File: src/rtl/mmss_timer_pkg.sv
`default_nettype none
// ============================================================================
//  Module      : mmss_timer_pkg
//  Description : Shared types and constants for the min/sec countdown timer
//                and the downstream binary-to-BCD stage.
//  Revision    : 1.0 - initial release
// ============================================================================
package mmss_timer_pkg;

    // Width of the binary minute/second values handed to the BCD converter
    localparam int c_CNT_W = 8;

    // Highest seconds value; also the reload value on a minute borrow
    localparam logic [c_CNT_W-1:0] c_SEC_MAX = 8'd59;

    // Countdown control states
    typedef enum logic [1:0] {
        ST_IDLE   = 2'd0,
        ST_RUN    = 2'd1,
        ST_PAUSED = 2'd2,
        ST_DONE   = 2'd3
    } state_t;

    // Saturate a loaded value to an upper limit
    function automatic logic [c_CNT_W-1:0] f_clamp(
        input logic [c_CNT_W-1:0] i_val,
        input logic [c_CNT_W-1:0] i_lim
    );
        return (i_val > i_lim) ? i_lim : i_val;
    endfunction

endpackage : mmss_timer_pkg
`default_nettype wire

File: src/rtl/mmss_tick_gen.sv
`default_nettype none
// ============================================================================
//  Module      : mmss_tick_gen
//  Description : Prescaler producing a one-cycle tick every CLK_HZ enabled
//                clock cycles. Synchronous clear overrides enable.
//  Revision    : 1.0 - initial release
// ============================================================================
module mmss_tick_gen #(
    parameter int CLK_HZ = 100_000_000
) (
    input  logic clk,
    input  logic rst,
    input  logic i_en,
    input  logic i_clr,
    output logic o_tick
);

    localparam int c_PRE_W = (CLK_HZ > 1) ? $clog2(CLK_HZ) : 1;
    localparam logic [c_PRE_W-1:0] c_LAST = c_PRE_W'(CLK_HZ - 1);

    logic [c_PRE_W-1:0] r_cnt;
    logic               w_last;

    assign w_last = (r_cnt == c_LAST);

    // The tick is only meaningful while counting; a held count never ticks.
    assign o_tick = i_en & w_last;

    // Count 0..CLK_HZ-1 while enabled, hold otherwise, clear on request
    always_ff @(posedge clk or posedge rst) begin
        if (rst) begin
            r_cnt <= '0;
        end else if (i_clr) begin
            r_cnt <= '0;
        end else if (i_en) begin
            r_cnt <= w_last ? '0 : r_cnt + 1'b1;
        end
    end

endmodule : mmss_tick_gen
`default_nettype wire

File: src/rtl/mmss_countdown_core.sv
`default_nettype none
// ============================================================================
//  Module      : mmss_countdown_core
//  Description : Minute/second countdown engine with load/start/stop/clear
//                control, internal 1 Hz prescaler and done signalling.
//  Revision    : 1.0 - initial release
// ============================================================================
module mmss_countdown_core
    import mmss_timer_pkg::*;
#(
    parameter int CLK_HZ  = 100_000_000,
    parameter int MAX_MIN = 99
) (
    input  logic               clk,
    input  logic               rst,
    input  logic               load,
    input  logic               start,
    input  logic               stop,
    input  logic               clear,
    input  logic [c_CNT_W-1:0] min_set,
    input  logic [c_CNT_W-1:0] sec_set,
    output logic [c_CNT_W-1:0] min_out,
    output logic [c_CNT_W-1:0] sec_out,
    output logic               running,
    output logic               done,
    output logic               done_pulse
);

    localparam logic [c_CNT_W-1:0] c_MIN_LIM = c_CNT_W'(MAX_MIN);

    state_t             r_state;
    state_t             w_state_nxt;
    logic [c_CNT_W-1:0] r_min;
    logic [c_CNT_W-1:0] r_sec;
    logic [c_CNT_W-1:0] w_min_nxt;
    logic [c_CNT_W-1:0] w_sec_nxt;
    logic               r_running;
    logic               r_done;
    logic               r_done_pulse;
    logic               w_done_pulse_nxt;
    logic               w_pre_en;
    logic               w_pre_clr;
    logic               w_tick;
    logic               w_nonzero;
    logic               w_dec_zero;

    // A stop or clear in the tick cycle must swallow that tick and freeze
    // the prescaler, so both gate the enable directly.
    assign w_pre_en   = (r_state == ST_RUN) && !stop && !clear;
    assign w_nonzero  = (r_min != '0) || (r_sec != '0);
    // Only 0:01 decrements to 0:00; RUN is never entered at 0:00.
    assign w_dec_zero = (r_min == '0) && (r_sec == 8'd1);

    mmss_tick_gen #(
        .CLK_HZ (CLK_HZ)
    ) u_tick_gen (
        .clk    (clk),
        .rst    (rst),
        .i_en   (w_pre_en),
        .i_clr  (w_pre_clr),
        .o_tick (w_tick)
    );

    // Next state, next counter values and prescaler clear; clear > load > stop > start
    always_comb begin
        w_state_nxt      = r_state;
        w_min_nxt        = r_min;
        w_sec_nxt        = r_sec;
        w_pre_clr        = 1'b0;
        w_done_pulse_nxt = 1'b0;

        if (clear) begin
            w_state_nxt = ST_IDLE;
            w_min_nxt   = '0;
            w_sec_nxt   = '0;
            w_pre_clr   = 1'b1;
        end else if (load && (r_state != ST_RUN)) begin
            w_state_nxt = ST_IDLE;
            w_min_nxt   = f_clamp(min_set, c_MIN_LIM);
            w_sec_nxt   = f_clamp(sec_set, c_SEC_MAX);
        end else if (stop && (r_state == ST_RUN)) begin
            w_state_nxt = ST_PAUSED;
        end else if (start && w_nonzero &&
                     ((r_state == ST_IDLE) || (r_state == ST_PAUSED))) begin
            w_state_nxt = ST_RUN;
            w_pre_clr   = 1'b1;
        end else if (w_tick) begin
            if (r_sec != '0) begin
                w_sec_nxt = r_sec - 1'b1;
            end else begin
                w_sec_nxt = c_SEC_MAX;
                w_min_nxt = r_min - 1'b1;
            end
            if (w_dec_zero) begin
                w_state_nxt      = ST_DONE;
                w_done_pulse_nxt = 1'b1;
            end
        end
    end

    // State register plus registered status flags decoded from the next state
    always_ff @(posedge clk or posedge rst) begin
        if (rst) begin
            r_state      <= ST_IDLE;
            r_running    <= 1'b0;
            r_done       <= 1'b0;
            r_done_pulse <= 1'b0;
        end else begin
            r_state      <= w_state_nxt;
            r_running    <= (w_state_nxt == ST_RUN);
            r_done       <= (w_state_nxt == ST_DONE);
            r_done_pulse <= w_done_pulse_nxt;
        end
    end

    // Minute and second counters
    always_ff @(posedge clk or posedge rst) begin
        if (rst) begin
            r_min <= '0;
            r_sec <= '0;
        end else begin
            r_min <= w_min_nxt;
            r_sec <= w_sec_nxt;
        end
    end

    assign min_out    = r_min;
    assign sec_out    = r_sec;
    assign running    = r_running;
    assign done       = r_done;
    assign done_pulse = r_done_pulse;

endmodule : mmss_countdown_core
`default_nettype wire
File: config.mk
export PLATFORM = asap7
export DESIGN_NAME = mmss_countdown_core
export DESIGN_NICKNAME = d
export VERILOG_FILES = /design/src/rtl/mmss_timer_pkg.sv /design/src/rtl/mmss_tick_gen.sv /design/src/rtl/mmss_countdown_core.sv
export SDC_FILE = /design/constraint.sdc
export NUM_CORES = 1
export LEC_CHECK = 0
export ABC_AREA = 1
export BUFFER_PORTS_ARGS = -buffer_cell BUFx3_ASAP7_75t_R
export CAP_MARGIN = 20
export CORE_MARGIN = 1
export CORE_UTILIZATION = 54
export CORNER = BC
export CTS_CLUSTER_SIZE = 12
export DETAILED_ROUTE_END_ITERATION = 12
export PLACE_DENSITY = 0.78
export SYNTH_ARGS = -nofsm -noshare
export SYNTH_HDL_FRONTEND = slang
export SYNTH_SLANG_ARGS = --single-unit
File: constraint.sdc
# times in ps, capacitances in fF
create_clock -name clk -period 190 [get_ports clk]
set_input_delay 9.5 -clock clk [delete_from_list [all_inputs] [get_ports clk]]
set_output_delay 9.5 -clock clk [all_outputs]
set_load 1 [all_outputs]
# Word level (Yosys, flattened, before mapping)
# Index checks and enable logic that the tools add are counted.
[word_totals]
romBits = 0
word_cells = 75
n_memories = 0
latchBits = 0
reg_bits = 48
mem_bits_rw = 0
[op_classes]
add_sub_neg = 3
n_shift = 0
n_div = 0
n_mul = 0
bitwise = 1
muxes = 33
n_eq_ne = 10
order_cmp = 2
reduce_logical = 19
[ops]
columns = ["operator", "count"]
rows = [
  ["2-to-1 mux 8 bit", 14],
  ["2-to-1 mux 27 bit", 3],
  ["adder 27 x 1 -> 27 bit (second input constant)", 1],
  ["equality test 27 bit (second input constant)", 1],
  ["nonzero test 8 bit", 2],
  ["subtractor 8 x 1 -> 8 bit (second input constant)", 2],
  ["2-to-1 mux 2 bit", 6],
  ["2-to-1 mux 1 bit", 10],
  ["!= test 3 bit (second input constant)", 3],
  ["equality test 8 x 1 -> 1 bit (second input constant)", 1],
  ["greater-than comparator 8 x 6 -> 1 bit (second input constant)", 1],
  ["greater-than comparator 8 x 7 -> 1 bit (second input constant)", 1],
  ["zero test 8 bit", 1],
  ["logical AND 1 bit", 7],
  ["equality test 2 x 1 -> 1 bit (second input constant)", 2],
  ["equality test 2 bit (second input constant)", 2],
  ["AND reduction 4 bit", 1],
  ["AND reduction 3 bit", 1],
  ["nonzero test 3 bit", 1],
  ["zero test 1 bit", 2],
  ["zero test 2 bit", 1],
  ["logical OR 1 bit", 2],
  ["!= test 2 x 1 -> 1 bit (second input constant)", 1],
  ["nonzero test 2 bit", 1],
  ["AND 1 bit", 1],
]

# Longest topological paths before layout
# Gate-level depths: netlist of the first run.
[logic_depth]
word_depth = 10
mapped_depth = 11
mapped_depth_nobuf = 10

# Hierarchy
# Synthesis of the first run repeated with hierarchy kept, for this count alone.
[hier_totals]
cells_unflattened = 421
area_unflattened_um2 = 53.436
[by_module_without_submodules]
columns = ["module", "cells_per_inst", "area_each_um2", "seq_area_each_um2", "n_inst"]
rows = [
  ["mmss_tick_gen", 221, 28.271, 10.235, 1],
  ["mmss_countdown_core", 200, 25.165, 7.961, 1],
]

# Worst setup path after synthesis of the first run
# Ideal clock, no wire load.
[synth_path]
path_kind = "reg2reg"
from = "register u_tick_gen.r_cnt[1]"
to = "register r_min[0] (netlist: min_out[0])"
t_required_ps = 174.9
path_slack_ps = -27.3
synth_period_minus_slack_ps = 217.3
arrival_time_ps = 202.2
path_stages_with_launch = 11
cell_sequence = "DFFASRHQNx1 > NOR2x2 > NAND2x2 > NOR2x2 > NAND2x2 > NOR2x2 > NAND3x2 > NAND2x2 > NAND2x2 > INVx5 > AOI21x1"
[synth_between]
elab_chain_len = 4
[synth_lines]
columns = ["element", "line", "source"]
rows = [
  ["from (decl)", "mmss_tick_gen.sv:21", "logic [c_PRE_W-1:0] r_cnt;"],
  ["from (signal assigned)", "mmss_tick_gen.sv:36", "r_cnt <= w_last ? '0 : r_cnt + 1'b1;"],
  ["equality test 27 bit", "mmss_tick_gen.sv:24", "assign w_last = (r_cnt == c_LAST);"],
  ["AND 1 bit", "mmss_tick_gen.sv:27", "assign o_tick = i_en & w_last;"],
  ["nonzero test 3 bit (no line)", "n/a", ""],
  ["AND reduction 4 bit (no line)", "n/a", ""],
  ["to (signal assigned)", "mmss_countdown_core.sv:122", "r_min <= w_min_nxt;"],
  ["to (decl)", "mmss_countdown_core.sv:33", "logic [c_CNT_W-1:0] r_min;"],
]
# Every way passes these cells.
# A chain may end at the register's enable or synchronous reset.

# Worst setup path after layout of the first run
[layout_path]
from = "register r_min[4] (netlist: min_out[4])"
to = "register u_tick_gen.r_cnt[21]"
[layout_between]
elab_chain_len = 9
elab_cells_between_ends = 10
cone_classes = "mux: 5; reduce/logical: 5"
[layout_lines]
columns = ["element", "line", "source"]
rows = [
  ["nonzero test 8 bit (*)", "mmss_countdown_core.sv:50", "assign w_nonzero = (r_min != '0) || (r_sec != '0);"],
  ["logical OR 1 bit (*)", "mmss_countdown_core.sv:50", ""],
  ["logical AND 1 bit (*) (2 in a row)", "mmss_countdown_core.sv:83", "end else if (start && w_nonzero &&"],
  ["2-to-1 mux 1 bit (*)", "mmss_countdown_core.sv:83", ""],
  ["2-to-1 mux 1 bit (*)", "mmss_countdown_core.sv:81", "end else if (stop && (r_state == ST_RUN)) begin"],
  ["2-to-1 mux 1 bit (*)", "mmss_countdown_core.sv:77", "end else if (load && (r_state != ST_RUN)) begin"],
  ["2-to-1 mux 1 bit (*)", "mmss_countdown_core.sv:72", "if (clear) begin"],
  ["2-to-1 mux 27 bit / nonzero test 2 bit (equally long branches)", "n/a", ""],
]
# Every way passes the cells marked *; elsewhere a longest branch is shown, timed or not.

==> results of run 1 <==
## worst min path at each step
stage,startpoint,endpoint,depth (start not counted)
finish,rst,u_tick_gen.r_cnt[4],4
global route,sec_set[5],sec_out[5],5
CTS,sec_set[5],sec_out[5],5
detailed placement,sec_set[1],sec_out[1],3
global placement,sec_set[1],sec_out[1],3
floorplan,sec_set[0],sec_out[0],2
## metal layers
layer  global-route usage, %  part of all wire (%)
M2                      21.7                    34
M3                      22.3                    54
M4                      2.82                   9.8
M5                      1.85                   1.8
M6                         0                     0
M7                         0                     0
## sequential cells by signal, summed over array words and instances, names as in the netlist
signal	cells
sec_out	8
done_pulse	1
u_tick_gen.r_cnt	27
r_state	2
done	1
min_out	8
running	1
## power groups by stage
stage / Sequential [mW] / Combinational [mW] / Clock [mW]
2_1_floorplan: 0.301 / 0.257 / 0
3_3_place_gp: 0.293 / 0.409 / 0
3_5_place_dp: 0.293 / 0.411 / 0
4_1_cts: 0.286 / 0.436 / 0.213
5_1_grt: 0.287 / 0.460 / 0.223
6_report: 0.286 / 0.443 / 0.212
## stage by stage
| stage | total power [mW] | hold slack (ps) |
|---|---|---|
| 2_1_floorplan | 0.558 | 11.9 |
| 3_3_place_gp | 0.701 | 24.2 |
| 3_5_place_dp | 0.705 | 24.3 |
| 4_1_cts | 0.934 | 0.410 |
| 5_1_grt | 0.970 | 0.556 |
| 6_report | 0.941 | 1.15 |
## cells by family (layout without fill, tap and decap cells)
logic type / Yosys count / after routing / synth area share, %
buf+inv: 86 / 249 / 9.25
flops: 48 / 48 / 34.0
simple gates: 164 / 164 / 33.2
other cells: 1 / 48 / 0.0818
compound gates: 83 / 83 / 17.5
xor+xnor: 20 / 20 / 6.00
## final cells by class
| class | instances | area share, % |
|---|---|---|
| clock buffers | 6 | 0.801 |
| clock inverters | 2 | 0.215 |
| inverters | 74 | 4.65 |
| multi-input cells | 267 | 43.3 |
| flip-flops and latches | 48 | 24.4 |
| well taps | 72 | 2.81 |
| tie cells | 48 | 2.81 |
| repair buffers | 167 | 21.0 |
## cell usage in the layout (no fill, tap or decap), types with 8 or more instances in the layout
master | Yosys | routed
NAND2x1 | 35 | 32
DFFASRHQNx1 | 48 | 48
TIEHIx1 | 1 | 48
BUFx2 | 2 | 26
BUFx6f | 5 | 12
NAND3x2 | 2 | 13
NAND2x2 | 5 | 8
NOR2x2 | 7 | 9
OAI21x1 | 29 | 29
NOR2x1 | 34 | 32
AOI21x1 | 14 | 14
OR4x1 | 9 | 9
NAND3x1 | 24 | 13
XOR2x2 | 18 | 18
INVx2 | 5 | 8
BUFx3 | 3 | 130
INVx1 | 68 | 64
AND3x1 | 21 | 21
AND2x2 | 18 | 15
AO21x1 | 22 | 22
## timing repair
action,CTS,global route
endpoints found under the hold margin,23,2
hold buffers,18,2
setup buffers,9,6
pin swaps,20,13
gates cloned,1,0
setup endpoints to repair,45,46
resized for setup,23,1
## worst reg2reg max path: cells and delay by family (launching register included)
family / cells / stage delay (ps)
AOI/OAI and AO/OA: 3 / 33
and+or+nand+nor: 5 / 80
buffers and inverters: 2 / 42
DFF: 1 / 51
==> flow_summary.ini, run 1 <==
[critical_path]
crit_family = simple AND/OR/NAND/NOR gates
critical_path_depth = 10
slowest_delay_ps = 51
r2r_start = min_out[4]
r2r_end = u_tick_gen.r_cnt[21]
criticalPathCategory = reg2reg
cp_max_fo = 7
cp_data_arrival_time_ps = 248
worstSetupStartpoint = min_out[4]
worstSetupStartpointType = flip-flop
rrSetupSlack_ps = -19
crit_buf_inv = 2
cp_slowest_cell = DFFASRHQNx1
timing.critical_path.to_type = flip-flop
worstPathRequired_ps = 229
worstSetupEndpoint = u_tick_gen.r_cnt[21]
cp_cell_sequence = NAND2x1, NOR2x1, NAND3x1, OAI21x1, NOR2x1, AOI21x1, BUFx6f, BUFx12f, NAND3x1, OAI21x1
worst_r2r_path_depth = 10

[power_and_ir_drop]
netSwitchingFraction_pct = 39.4
combPwrFrac_pct = 47.1
p_clk_share_pct = 22.5
seqPwrFrac_pct = 30.4
p_switching_uw = 371
power_density_mw_per_mm2 = 12600
ir_drop_mv = 4.08
p_leak_nw = 45.7
internal-power_uw = 570

[floorplan]
die_w_um = 11.9
core.rowCount = 36
ios = 41
start_util_pct = 55.6
die_h_um = 11.9
dieArea_um2 = 143
coreArea_um2 = 96.1

[place]
dp_slack_ps = -13.1
numPortBuffers = 40
place_inst = 642
gp_congestion = 0.538
hpwlAfterDp_um = 859
place_area_um2 = 69.6

[layout]
nNetsFinal = 633
nFillCells = 436
final_util_pct = 77.7
final_cells = 684
n_antenna_cell = 0
multi_input_area_um2 = 32.3
area_growth_pct = 39.6
design_area_um2 = 74.6
regArea_um2 = 18.2
layout-drive-gt1-share_pct = 43.1

[routing]
drt-vias-per-instance = 6.16
m3_length_um = 597
routed-wl-m4_um = 109
dr.pass1.iters = 4
wl_m2_um = 382
drtIter0Drc = 69
vias = 4213
wl_per_cell_um = 1.62
drc = 0
final_antenna_net_count = 0
wirelength_mm = 1.11

[cts]
worstSkewPairLatency_ps = 43
cts.sinks = 48
numCtsBuffers = 5
clockBufferDepth = 2
clkSlewWorstSetupHoldPaths_ps = 35
cts_tree = built
htree_num_levels = 2
root_buffer = BUFx2

[yosys]
synth.most_common_cell = INVx1
synth_top_area_cell = DFFASRHQNx1
synth.distinct_cells = 37
synth.top_cell.area_share_pct = 34.0
synth_common_cells = INVx1, DFFASRHQNx1, NAND2x1
async_flop_share_pct = 100
syn_avg_cell_area_um2 = 0.133
synth-seq-area-share_pct = 34.0
yosysWarnings = 1
ys.flop_type = DFFASRHQNx1
synth_area_leaders = DFFASRHQNx1, NAND3x1, OAI21x1
ys_seq_elements = 48
synth_cells = 402
syn_area_um2 = 53.5

[timing]
finalMaxSlewViolations = 0
setup_viol = 46
finalWorstSetupSlack_ps = -19.5
finalSetupTns_ps = -581
tightest_slew_ps = 86.7
maxSlewHeadroom_pct = 72.9
fin_crit_ps = 209
fin_worst_skew_ps = 4.38
rsz0062_at_grt = true
finalHoldViolCount = 0
max_freq_mhz = 4770
fin_crit_sh_pct = 110

[status]
violations = negative setup slack
status = finished with violations

[global_route]
grt_pass1_wl_mm = 1.83
grt_pass1_vias = 4076
grt_use_total_pct = 10.1
grt-ovfl-total = 0
grt_max_degree = 37

[min_path]
hold_class = in2async

[flow_run]
maxCapViolations = 0
No activity file was read; power rests on OpenSTA's default activity.
==> run 2, diff against run 1 <==
--- a/config.mk
+++ b/config.mk
@@ -7,13 +7,13 @@
 export LEC_CHECK = 0
 export ABC_AREA = 1
 export BUFFER_PORTS_ARGS = -buffer_cell BUFx3_ASAP7_75t_R
-export CAP_MARGIN = 20
 export CORE_MARGIN = 1
 export CORE_UTILIZATION = 54
 export CORNER = BC
 export CTS_CLUSTER_SIZE = 12
 export DETAILED_ROUTE_END_ITERATION = 12
 export PLACE_DENSITY = 0.78
+export REMOVE_ABC_BUFFERS = 1
 export SYNTH_ARGS = -nofsm -noshare
 export SYNTH_HDL_FRONTEND = slang
 export SYNTH_SLANG_ARGS = --single-unit
==> run 2 against run 1 <==
The flow still finishes with violations (negative setup slack). Clock skew up 0.62 ps. Count of clock-buffer cells in the layout rose by 1. Maximum frequency increased by 1.6%.
==> flow_summary.ini, run 2 (synthesis results as in run 1) <==
[status]
status = finished with violations
violations = negative setup slack

[timing]
finalHoldViolCount = 0
finalMaxSlewViolations = 0
max_freq_mhz = 4850
fin_worst_skew_ps = 5.00
finalWorstSetupSlack_ps = -16.2
finalSetupTns_ps = -518
rsz0062_at_grt = true
tightest_slew_ps = 111
setup_viol = 45
hold_slack_ps = 0.691
maxSlewHeadroom_pct = 65.2
fin_crit_sh_pct = 109
fin_crit_ps = 206

[critical_path]
cp_cell_sequence = NAND2x1, NOR2x1, NAND3x1, OAI21x1, NOR2x1, AOI21x1, BUFx6f, NAND2x2, INVx2, OAI21x1
cp_slowest_cell = DFFASRHQNx1
worstSetupEndpoint = u_tick_gen.r_cnt[8]
rrSetupSlack_ps = -16
r2r_end = u_tick_gen.r_cnt[8]
worst_r2r_path_depth = 10
r2r_start = min_out[4]
slowest_delay_ps = 50
timing.critical_path.to_type = flip-flop
worstPathRequired_ps = 218
worstSetupStartpointType = flip-flop
cp_data_arrival_time_ps = 234
criticalPathCategory = reg2reg
worstSetupStartpoint = min_out[4]
cp_max_fo = 5

[routing]
drtIter0Drc = 97
wl_per_cell_um = 1.73
drc = 0
dr.pass1.iters = 4
final_antenna_net_count = 0
vias = 4280
routed-wl-m4_um = 117
drt-vias-per-instance = 6.25
wl_m2_um = 416
top_layer_used = M5
wirelength_mm = 1.19
m3_length_um = 615

[floorplan]
die_w_um = 11.9
start_util_pct = 55.6
core.rowCount = 36
ios = 41
die_h_um = 11.9
dieArea_um2 = 143
coreArea_um2 = 96.1

[layout]
area_growth_pct = 39.7
largest_register_ffs = 27
layout-drive-gt1-share_pct = 43.7
regMostFlops = u_tick_gen.r_cnt
final_common_cell = BUFx3
n_antenna_cell = 0
nNetsFinal = 634
design_area_um2 = 74.7
final_util_pct = 77.7
final_cell_mix = BUFx3, INVx1, DFFASRHQNx1, TIEHIx1, OAI21x1

[power_and_ir_drop]
power_density_mw_per_mm2 = 12700
ir_drop_mv = 6.02
p_leak_nw = 46.0
finalPower_uw = 948

[global_route]
grt-ovfl-total = 0
grt_pass1_vias = 4085
grt_pass1_wl_mm = 1.86
grt_max_degree = 49
grt_use_total_pct = 10.2

[place]
gp_congestion = 0.569
place_area_um2 = 68.5
hpwlAfterDp_um = 844
numPortBuffers = 40

[cts]
worstSkewPairLatency_ps = 43
clockBufferDepth = 2
cts_tree = built
clkSlewWorstSetupHoldPaths_ps = 35
htree_num_levels = 2
numCtsBuffers = 5
cts.sinks = 48
root_buffer = BUFx2

[min_path]
hold_class = in2reg

[flow_run]
maxCapViolations = 0
-- run 2: cell types whose count changed in the layout (fill, tap and decap cells not counted), sizes merged --
cell / before / now
INV: 76 / 75
BUF: 173 / 174
NAND3: 26 / 27
-- run 2: cell type report --
class / instances / area (um2)
Timing Repair Buffer: 167 / 15.8
Inverter: 74 / 3.51
Fill cell: 401 / 21.4
Sequential cell: 48 / 18.2
Multi-Input combinational cell: 268 / 32.2
Clock buffer: 7 / 0.671
Tap cell: 72 / 2.10
Tie cell: 48 / 2.10
Clock inverter: 1 / 0.0729
-- run 2: what timing repair did --
item,in CTS,in global routing
endpoints found under the hold margin,42,0
pin swaps,31,29
setup endpoints to repair,45,46
gates resized for setup,26,24
cloned,2,0
hold buffers,17,0
setup buffers,9,6
-- run 2: worst max-delay path: cells and delay by family, from the launching register on --
| kind | cells | cell delay (ps) |
|---|---|---|
| buf+inv | 2 | 30 |
| flops | 1 | 50 |
| simple gates | 5 | 71 |
| compound gates | 3 | 37 |
-- run 2: layer usage --
layer,vias up,global-route usage [%]
M6,0,0
M3,264,21.7
M4,31,2.16
M5,0,2.17
M1,1662,-
M2,2323,23.5
M7,-,0
-- run 2: where the power goes --
group          internal [mW]  switching (mW)
Combinational          0.229           0.223
Clock                 0.0818           0.128
Sequential             0.267          0.0183
-- run 2: worst min-delay path by stage --
stage,from,end,slack (ps),depth (start not counted)
CTS,stop,r_state[1],0.2,5
global placement,sec_set[1],sec_out[1],24,3
global route,stop,r_state[1],0.7,5
floorplan,sec_set[0],sec_out[0],12,2
finish,stop,r_state[1],0.7,5
detailed placement,sec_set[1],sec_out[1],24,3
-- run 2: per-stage QoR --
stage                     cells  worst slack, ps
after floorplan             437            -97.5
after global placement      644            -10.7
after detailed placement    644            -12.6
after CTS                   680            -14.3
after global routing        685            -22.7
final                       685            -16.2
==> run 3, diff against run 2 <==
==> constraint.sdc (replaced) <==
# times in ps, capacitances in fF
create_clock -name clk -period 190 [get_ports clk]
set_input_delay 19 -clock clk [delete_from_list [all_inputs] [get_ports clk]]
set_output_delay 19 -clock clk [all_outputs]
set_load 1 [all_outputs]
==> run 3 against run 2 <==
The flow still finishes with violations (negative setup slack). Clock skew rose by 0.22 ps. Power fell by 2.2%. Sequential power barely moved. Routed wire length fell by 4.4%. Combinational power fell by 4%. Clock power fell by 2%. First-iteration DRC count fell by 4.1%. Design area fell by 3.4%.
==> flow_summary.ini, run 3 (synthesis results as in run 1) <==
[place]
place_area_um2 = 68.5
hpwlAfterDp_um = 876
place_inst = 644
numPortBuffers = 40
dp_slack_ps = -12.7
gp_congestion = 0.550

[critical_path]
worstSetupStartpointType = flip-flop
timing.critical_path.to_type = flip-flop
criticalPathCategory = reg2reg
worstPathRequired_ps = 228
cp_data_arrival_time_ps = 242
cp_max_fo = 6

[routing]
wirelength_mm = 1.14
drt-vias-per-instance = 6.23
drc = 0
wl_per_cell_um = 1.68
final_antenna_net_count = 0
drtIter0Drc = 93
dr.pass1.iters = 4
vias = 4198

[global_route]
grt_pass1_vias = 4085
grt-ovfl-total = 0
grt_pass1_wl_mm = 1.85
grt_max_degree = 38
grt_use_total_pct = 10.2

[layout]
final_common_cell = BUFx3
largest_register_ffs = 27
layout-drive-gt1-share_pct = 40.5
regMostFlops = u_tick_gen.r_cnt
n_antenna_cell = 0
final_cells = 674
area_growth_pct = 35.0
design_area_um2 = 72.2
final_cell_mix = BUFx3, INVx1, DFFASRHQNx1, TIEHIx1, NAND2x1
nNetsFinal = 624

[timing]
setup_viol = 42
fin_worst_skew_ps = 5.22
finalHoldViolCount = 0
rsz0062_at_grt = true
finalMaxSlewViolations = 0
maxSlewHeadroom_pct = 73.6
tightest_slew_ps = 84.4
fin_crit_sh_pct = 108
max_freq_mhz = 4900
finalWorstSetupSlack_ps = -14.3
fin_crit_ps = 204

[floorplan]
ios = 41
dieArea_um2 = 143
die_w_um = 11.9
core.rowCount = 36
coreArea_um2 = 96.1
die_h_um = 11.9
start_util_pct = 55.6

[cts]
root_buffer = BUFx2
htree_num_levels = 2
worstSkewPairLatency_ps = 43
clkSlewWorstSetupHoldPaths_ps = 34
cts_tree = built
numCtsBuffers = 5
cts.sinks = 48
clockBufferDepth = 2

[flow_run]
maxCapViolations = 0

[min_path]
hold_class = in2async

[status]
violations = negative setup slack
status = finished with violations

[power_and_ir_drop]
finalPower_uw = 927
ir_drop_mv = 5.84
power_density_mw_per_mm2 = 12800
p_leak_nw = 43.6
## run 3: cell types whose count changed in the layout (fill, tap and decap cells not counted), moves of 4 or more
cell | before | now
BUFx3 | 127 | 136
NAND2x1 | 28 | 33
BUFx6f | 21 | 14
BUFx2 | 23 | 11
NOR2x2 | 13 | 9
NAND2x2 | 12 | 7
NOR2x1 | 28 | 32
## run 3: worst paths after layout
kind,cells after the start,end,from,slack (ps)
setup / recovery,10,u_tick_gen.r_cnt[23],sec_out[0],-14
hold / removal,3,u_tick_gen.r_cnt[13],rst,0.07
setup reg to reg,10,u_tick_gen.r_cnt[23],sec_out[0],-14
hold reg to reg,2,sec_out[3],sec_out[3],57
max in group asynchronous,4,u_tick_gen.r_cnt[7],rst,125
min in group clk,3,min_out[0],clear,2
## run 3: power by group
part           total (mW)  switching (mW)  internal (mW)  leakage, nW
registers           0.286          0.0187          0.267         4.97
clock network       0.206           0.123         0.0835        0.522
logic               0.435           0.215          0.220         38.1
total               0.927           0.357          0.571         43.6
## run 3: critical path, stage by stage, from the launching register on
cell	delay, ps
DFFASRHQNx1	53
NAND2x2	17
NOR2x2	10
NAND3x1	16
OAI21x1	13
NOR2x1	13
AOI21x1	13
BUFx6f	21
BUFx6f	17
NAND3x1	11
OAI21x1	11
## run 3: final cells by class
| class | instances | area, um2 |
|---|---|---|
| multi-input cells | 268 | 31.1 |
| fillers | 462 | 23.9 |
| flip-flops and latches | 48 | 18.2 |
| repair buffers | 157 | 14.5 |
| inverters | 74 | 3.43 |
| well taps | 72 | 2.10 |
| tie cells | 48 | 2.10 |
| clock buffers | 7 | 0.714 |
## run 3: metal layers
metal,wire length [um],vias up,GRT usage (%)
M1,-,1642,-
M2,411,2270,23.8
M3,584,256,21.5
M4,107,30,2.13
M5,32,0,1.91
M6,0,0,0
M7,0,-,0
## run 3: stage by stage
stage	utilization, %	TNS [ps]	hold WS, ps
6_report	75.1	-386	0.0747
3_3_place_gp	71.4	-165	33.5
2_1_floorplan	-	-2841	21.4
4_1_cts	74.3	-319	0.429
5_1_grt	75.1	-655	0.567
3_5_place_dp	71.4	-314	33.9
## run 3: repair_timing
action / 4_1_cts / 5_1_grt
pin swaps: 29 / 14
hold buffers: 5 / 1
setup buffers: 11 / 5
setup endpoints to repair: 45 / 46
hold endpoints to repair: 13 / 1
cloned: 2 / 0
gates resized for setup: 12 / 5
